==> src/rtl/fetch_unit_pkg.sv <==
// Fetch stage shared definitions: FSM state encoding
// and the default sequential PC increment.
package fetch_unit_pkg;

  typedef enum logic [1:0] {
    ST_REQ  = 2'd0,
    ST_WAIT = 2'd1,
    ST_HOLD = 2'd2
  } fetch_state_e;

  localparam int unsigned FETCH_PC_STEP = 4;

endpackage

==> src/rtl/fetch_unit.sv <==
// Instruction fetch stage: one request in flight, holds the returned
// word for decode and writes the next PC back to the PC register.
module fetch_unit
  import fetch_unit_pkg::*;
#(
  parameter int unsigned INSTR_W = 32,
  parameter int unsigned PC_W    = 32,
  parameter int unsigned PC_STEP = FETCH_PC_STEP
) (
  input  logic               clk_i,
  input  logic               rst_i,
  input  logic [PC_W-1:0]    pc_i,
  output logic [PC_W-1:0]    pcNext_o,
  output logic               setPc_o,
  output logic               imem_req_o,
  output logic [PC_W-1:0]    imem_addr_o,
  input  logic               imem_gnt_i,
  input  logic               imem_rvalid_i,
  input  logic [INSTR_W-1:0] imem_rdata_i,
  input  logic               imem_err_i,
  output logic [INSTR_W-1:0] instr_o,
  output logic [PC_W-1:0]    instrPc_o,
  output logic               instrFault_o,
  output logic               instrValid_o,
  input  logic               instrReady_i,
  input  logic               redirect_i,
  input  logic [PC_W-1:0]    redirectPc_i
);

  fetch_state_e       state_q, state_d;
  logic               drop_q, drop_d;
  logic               valid_q, valid_d;
  logic [INSTR_W-1:0] instr_q, instr_d;
  logic [PC_W-1:0]    ipc_q, ipc_d;
  logic               fault_q, fault_d;

  assign imem_addr_o  = pc_i;
  assign instr_o      = instr_q;
  assign instrPc_o    = ipc_q;
  assign instrFault_o = fault_q;
  assign instrValid_o = valid_q;

  always_comb begin
    state_d    = state_q;
    drop_d     = drop_q;
    valid_d    = valid_q;
    instr_d    = instr_q;
    ipc_d      = ipc_q;
    fault_d    = fault_q;
    imem_req_o = 1'b0;
    setPc_o    = 1'b0;
    pcNext_o   = redirect_i ? redirectPc_i
                            : ipc_q + PC_W'(PC_STEP);
    if (!rst_i) begin
      unique case (state_q)
        ST_REQ: begin
          imem_req_o = ~redirect_i;
          if (imem_req_o && imem_gnt_i) begin
            ipc_d   = pc_i;
            state_d = ST_WAIT;
          end
        end
        ST_WAIT: begin
          // A redirect coinciding with rvalid kills that
          // response directly, so no drop is left pending.
          if (imem_rvalid_i) begin
            if (drop_q || redirect_i) begin
              drop_d  = 1'b0;
              state_d = ST_REQ;
            end else begin
              instr_d = imem_rdata_i;
              fault_d = imem_err_i;
              valid_d = 1'b1;
              state_d = ST_HOLD;
            end
          end else if (redirect_i) begin
            drop_d = 1'b1;
          end
        end
        ST_HOLD: begin
          if (redirect_i || instrReady_i) begin
            valid_d = 1'b0;
            state_d = ST_REQ;
          end
        end
        default: state_d = ST_REQ;
      endcase
      setPc_o = redirect_i
             || (state_q == ST_HOLD && instrReady_i);
    end
  end

  always_ff @(posedge clk_i) begin
    if (rst_i) begin
      state_q <= ST_REQ;
      drop_q  <= 1'b0;
      valid_q <= 1'b0;
      instr_q <= '0;
      ipc_q   <= '0;
      fault_q <= 1'b0;
    end else begin
      state_q <= state_d;
      drop_q  <= drop_d;
      valid_q <= valid_d;
      instr_q <= instr_d;
      ipc_q   <= ipc_d;
      fault_q <= fault_d;
    end
  end

endmodule

==> config.mk <==
export PLATFORM = asap7
export DESIGN_NAME = fetch_unit
export DESIGN_NICKNAME = d
export VERILOG_FILES = /design/src/rtl/fetch_unit_pkg.sv /design/src/rtl/fetch_unit.sv
export SDC_FILE = /design/constraint.sdc
export NUM_CORES = 1
export LEC_CHECK = 0
export BUFFER_PORTS_ARGS = -buffer_cell BUFx2_ASAP7_75t_R
export CORE_MARGIN = 1.2
export CORE_UTILIZATION = 51
export CORNER = TC
export DETAILED_ROUTE_END_ITERATION = 10
export GPL_TIMING_DRIVEN = 0
export PLACE_DENSITY_LB_ADDON = 0.15
export SYNTH_ARGS = -nofsm -noshare
export SYNTH_HDL_FRONTEND = slang
export SYNTH_SLANG_ARGS = --single-unit
export TNS_END_PERCENT = 20
==> constraint.sdc <==
# times in ps, capacitances in fF
create_clock -name clk_i -period 875 [get_ports clk_i]
set_clock_uncertainty 20 [all_clocks]
set_input_delay 175 -clock clk_i [delete_from_list [all_inputs] [get_ports clk_i]]
set_output_delay 175 -clock clk_i [all_outputs]
set_load 0.5 [all_outputs]
# After elaboration in Yosys (flattened, before gate mapping)
# Index checks and enable logic that the tools add are counted.
# op_classes
mux	16
add_sub_neg	1
n_eq_ne	7
bitwise	2
n_reduce_logical	13
# op_table
operator	n
32-bit by 3-bit adder with 32-bit output (second input constant)	1
32-bit two-way mux	1
1-bit two-way mux	9
3-bit AND reduction	3
2-bit two-way mux	4
2-bit inequality test (second input constant)	4
2-bit case mux with 3 select lines	1
4-bit AND reduction	1
2-bit nonzero test	2
1-bit logical OR	3
2-bit by 1-bit equality test with 1-bit output (second input constant)	1
2-bit equality test (second input constant)	1
1-bit logical AND	2
2-bit zero test	1
2-bit by 1-bit inequality test with 1-bit output (second input constant)	1
1-bit NOT	2
1-bit case mux with 2 select lines	1
2-bit AND reduction	1
# word_totals
word_cells	45
out_inout_bits	132
register_bits	69
input_bits	103

# Logic depth before layout (Yosys ltp)
# logic_depth
depth_word	4
mapped_depth	6
ltp_nobuf	4

# Worst setup path before layout
# Ideal clock, no wire load.
# synth_timing
path_kind	input -> output
startpoint	input redirect_i
endpoint	output pcNext_o[29]
path_stages	4
n_path_buf	1
slack_ps	403.5
t_required_ps	680.0
arrival_ps	276.5
cell_sequence	INVx1 BUFx2 OA21x2 AO22x1
# synth_between
elab_chain_cells	1
# synth_lines
item	line_no	rtl
from (decl)	fetch_unit.sv:26	input logic redirect_i,
32-bit two-way mux	fetch_unit.sv:52	pcNext_o = redirect_i ? redirectPc_i
to (decl)	fetch_unit.sv:13	output logic [PC_W-1:0] pcNext_o,
# No other way between the ends.

# Worst setup path after layout
# layout_timing
startpoint	register ipc_q[21] (netlist: instrPc_o[21])
endpoint	output pcNext_o[30]
# layout_between
elab_chain_cells	2
# layout_lines
item	line_no	rtl
from (decl)	fetch_unit.sv:34	logic [PC_W-1:0] ipc_q, ipc_d;
from (signal assigned)	fetch_unit.sv:106	ipc_q <= ipc_d;
32-bit by 3-bit adder with 32-bit output	fetch_unit.sv:53	: ipc_q + PC_W'(PC_STEP);
32-bit two-way mux	fetch_unit.sv:52	
# No other way between the ends.

==> metrics.log <==
INFO  metric outcome = completed
INFO  metric postSynthAreaPerCell = ~0.12 um^2
INFO  metric cts_num_sinks = 69
INFO  metric crit_arrival = ~370 ps
INFO  metric cap_violations = 0
INFO  metric post_cts.resized_instances = 0
INFO  metric die_height = 13.1 um
INFO  metric grt_pass1_vias = approximately 5300
INFO  metric combinational_family_with_the_most_area_after_synthesis = compound AO/OA/AOI/OAI gates
INFO  metric floorplan.die.width = 13.1 um
INFO  metric timing.final.setup_violations = 0
INFO  metric synth_xor_area_share = 1.66%
INFO  metric remaining_drc_errors = 0
INFO  metric footprint_of_the_flip_flops_and_latches = a little over 20 um^2
INFO  metric htree_num_levels = 3
INFO  metric synth-seq-cells = 69
INFO  metric totalPowerFinal = approximately 230 uW
INFO  metric leakage = 0.0723 uW
INFO  metric post_synth_num_cell_types = 28
INFO  metric finish.net_count = 841
INFO  metric io_pins = 235
INFO  metric global_route.overflow_total = 0
INFO  metric yosys-top-cells-count = INVx1_ASAP7_75t_R, OA211x2_ASAP7_75t_R, DFFHQNx1_ASAP7_75t_R, NAND2x1_ASAP7_75t_R, BUFx2_ASAP7_75t_R
INFO  metric timing.final.hold_violations = 0
INFO  metric synth.cell_area = 58.0 um^2
INFO  metric clk-insertion-delay-late = ~66 ps
INFO  metric post-place-cells = 803
INFO  metric postSynth.asyncResetShare = 0%
INFO  metric syn2layout_area_growth = 36.5%
INFO  metric final_layout_size_suffix_gt1_share = roughly three fifths
INFO  metric final_antenna_net_count = 0
INFO  metric cts_root_buf = BUFx2_ASAP7_75t_R
INFO  metric post_synth_fa_ha_maj_area_fraction = 0%
INFO  metric clock_period_minus_final_worst_setup_slack = 570 ps
INFO  metric coreArea = between 100 and 150 um^2
INFO  metric grt_start_max_net_pins = 14
INFO  metric min_path_type = flop to flop
INFO  metric vdd_drop_max = 1320 uV
INFO  metric r2r_setup_slk = 571 ps
INFO  metric finalMaxSlewViolations = 0
INFO  metric num_rows = 38
INFO  metric number_of_drc_violations_after_detailed_routing_iteration_0 = 130
INFO  metric final_min_period_over_clock_period = roughly two thirds
INFO  metric via_count = 5409
INFO  metric wire_per_inst = around 2.0 um
INFO  metric clockBufferDepth = 2
INFO  metric synth_simple_gate_area_share = 21.8%
INFO  metric cts_inserted_buffers = 9
INFO  metric num_antenna_cells = 0
INFO  metric grt_first_pass_wirelength = ~2500 um
INFO  metric post-route-util = between 70 and 80%
INFO  metric synth_top_cell_area_share = 34.7%
INFO  metric synth.net_count = 596
INFO  metric cts.reportedPaths.clkPinSlew = 41 ps
INFO  metric post_cts.repair.setup_buffers = 0
INFO  metric dieArea = approximately 170 um^2
INFO  metric postSynth.topFlopCell = DFFHQNx1_ASAP7_75t_R
INFO  metric cts_tree = built
INFO  metric power.density = 2900 mW/mm^2
INFO  metric dp_hpwl = 1320 um
INFO  metric yosysWarnings = 1
INFO  metric start_util = 53.4%
INFO  metric worst-slew-pin-transition = 62.0 ps
INFO  metric port_buffers = 234
INFO  metric gpl.final_weighted_congestion = just under 0.6
INFO  metric synth-seq-area-share = between 30% and 40%
INFO  metric worstPathRequired = approximately 680 ps
INFO  metric post_layout_nonfiller_instances = 819
INFO  metric ctsHoldBuffers = 0
INFO  metric top_cells_by_area_in_the_synthesized_netlist = DFFHQNx1_ASAP7_75t_R, OA211x2_ASAP7_75t_R, NAND2x1_ASAP7_75t_R
INFO  metric post_synth_inst_count = a little under 500
INFO  metric synth_top_cell_by_area = DFFHQNx1_ASAP7_75t_R
INFO  metric drt-pass1-iter-count = 4
INFO  metric grtUsageTotal = a little under an eighth
INFO  metric critical_path.max_fanout = 6
INFO  metric fillerInstances = 579
INFO  metric crit_path_start_kind = flop
INFO  metric critical_path_class = flop to output port
INFO  metric vias_per_cell = 6.60
INFO  metric multi_input_comb_area = 29.1 um^2
INFO  metric grt_setup_unrepaired = false
INFO  metric finalSetupTns = 0 ps
INFO  metric compound_gate_portion_of_the_synthesized_area = 26.7%
INFO  metric yosys.cell_count.top_type = INVx1_ASAP7_75t_R
INFO  metric max_freq = 1.76 GHz
INFO  metric finalWirelength = 1630 um
INFO  metric end_kind = output port
INFO  metric relSlewSlack = 80.6%
==> layer usage <==
layer  vias to the layer above  routed length [um]  GRT usage (%)
M1                        2135                   -              -
M7                           -                   0              0
M5                           0                 127           5.35
M3                         429                 706           21.2
M6                           0                   0              0
M2                        2716                 533           22.7
M4                         129                 261           6.40
==> critical path, stage by stage (launching register included) <==
cell	delay [ps]
DFFHQNx1_ASAP7_75t_R	81
OR5x1_ASAP7_75t_R	63
OR5x1_ASAP7_75t_R	63
OR4x1_ASAP7_75t_R	42
OA211x2_ASAP7_75t_R	37
BUFx2_ASAP7_75t_R	21
==> cell type report <==
type	instances	area share, %
multi-input cells	276	36.7
flip-flops and latches	69	25.4
repair buffers	234	21.5
plain buffers	73	6.99
inverters	75	4.14
well taps	76	2.80
clock buffers	12	1.90
clock inverters	4	0.515
==> cell families after synthesis <==
group,Yosys count
buffers and inverters,148
and+or+nand+nor,136
AOI/OAI and AO/OA,134
DFF,69
xor gates and xnor gates,6
==> layout by cell type, fill, tap and decap left out, drive strengths merged <==
master,Yosys,final
AND2,13,13
NAND2,68,68
AO31,1,1
OR2,3,3
BUF,73,319
DFFHQN,69,69
AO21,18,18
OAI21,16,16
NOR3,2,2
OR3,13,13
OR4,18,18
AND4,2,2
AO22,11,11
OA21,12,12
OA221,1,1
AOI211,1,1
XNOR2,5,5
XOR2,1,1
OR5,10,10
AND3,5,5
AOI221,1,1
AOI21,3,3
NOR2,2,2
OA211,70,70
INV,75,79
==> through the flow <==
step / worst slack (ps) / instance area (um^2) / hold WS (ps)
2_1_floorplan: 404 / 58.0 / 35.8
3_3_place_gp: 339 / 77.3 / 38.3
3_5_place_dp: 341 / 77.3 / 39.5
4_1_cts: 305 / 79.2 / 39.7
5_1_grt: 293 / 79.2 / 42.4
6_report: 305 / 79.2 / 38.9
==> flip-flops by register name, indices dropped and copies added, names as in the netlist <==
signal        count
drop_q            1
instrFault_o      1
instrPc_o        32
instrValid_o      1
instr_o          32
state_q           2
==> final timing paths <==
kind | from | end | depth (start not counted)
max | instrPc_o[21] | pcNext_o[30] | 5
min | instrValid_o | instrValid_o | 1
max reg2reg | state_q[0] | instrPc_o[12] | 6
min reg2reg | instrValid_o | instrValid_o | 1
==> where the power goes <==
| group | total, uW | internal, uW | switching (uW) |
|---|---|---|---|
| registers | 104 | 98.8 | 5.24 |
| logic | 53.2 | 32.0 | 21.1 |
| clock network | 72.3 | 34.0 | 38.3 |
Note: power is estimated with default switching activity, not from simulation.
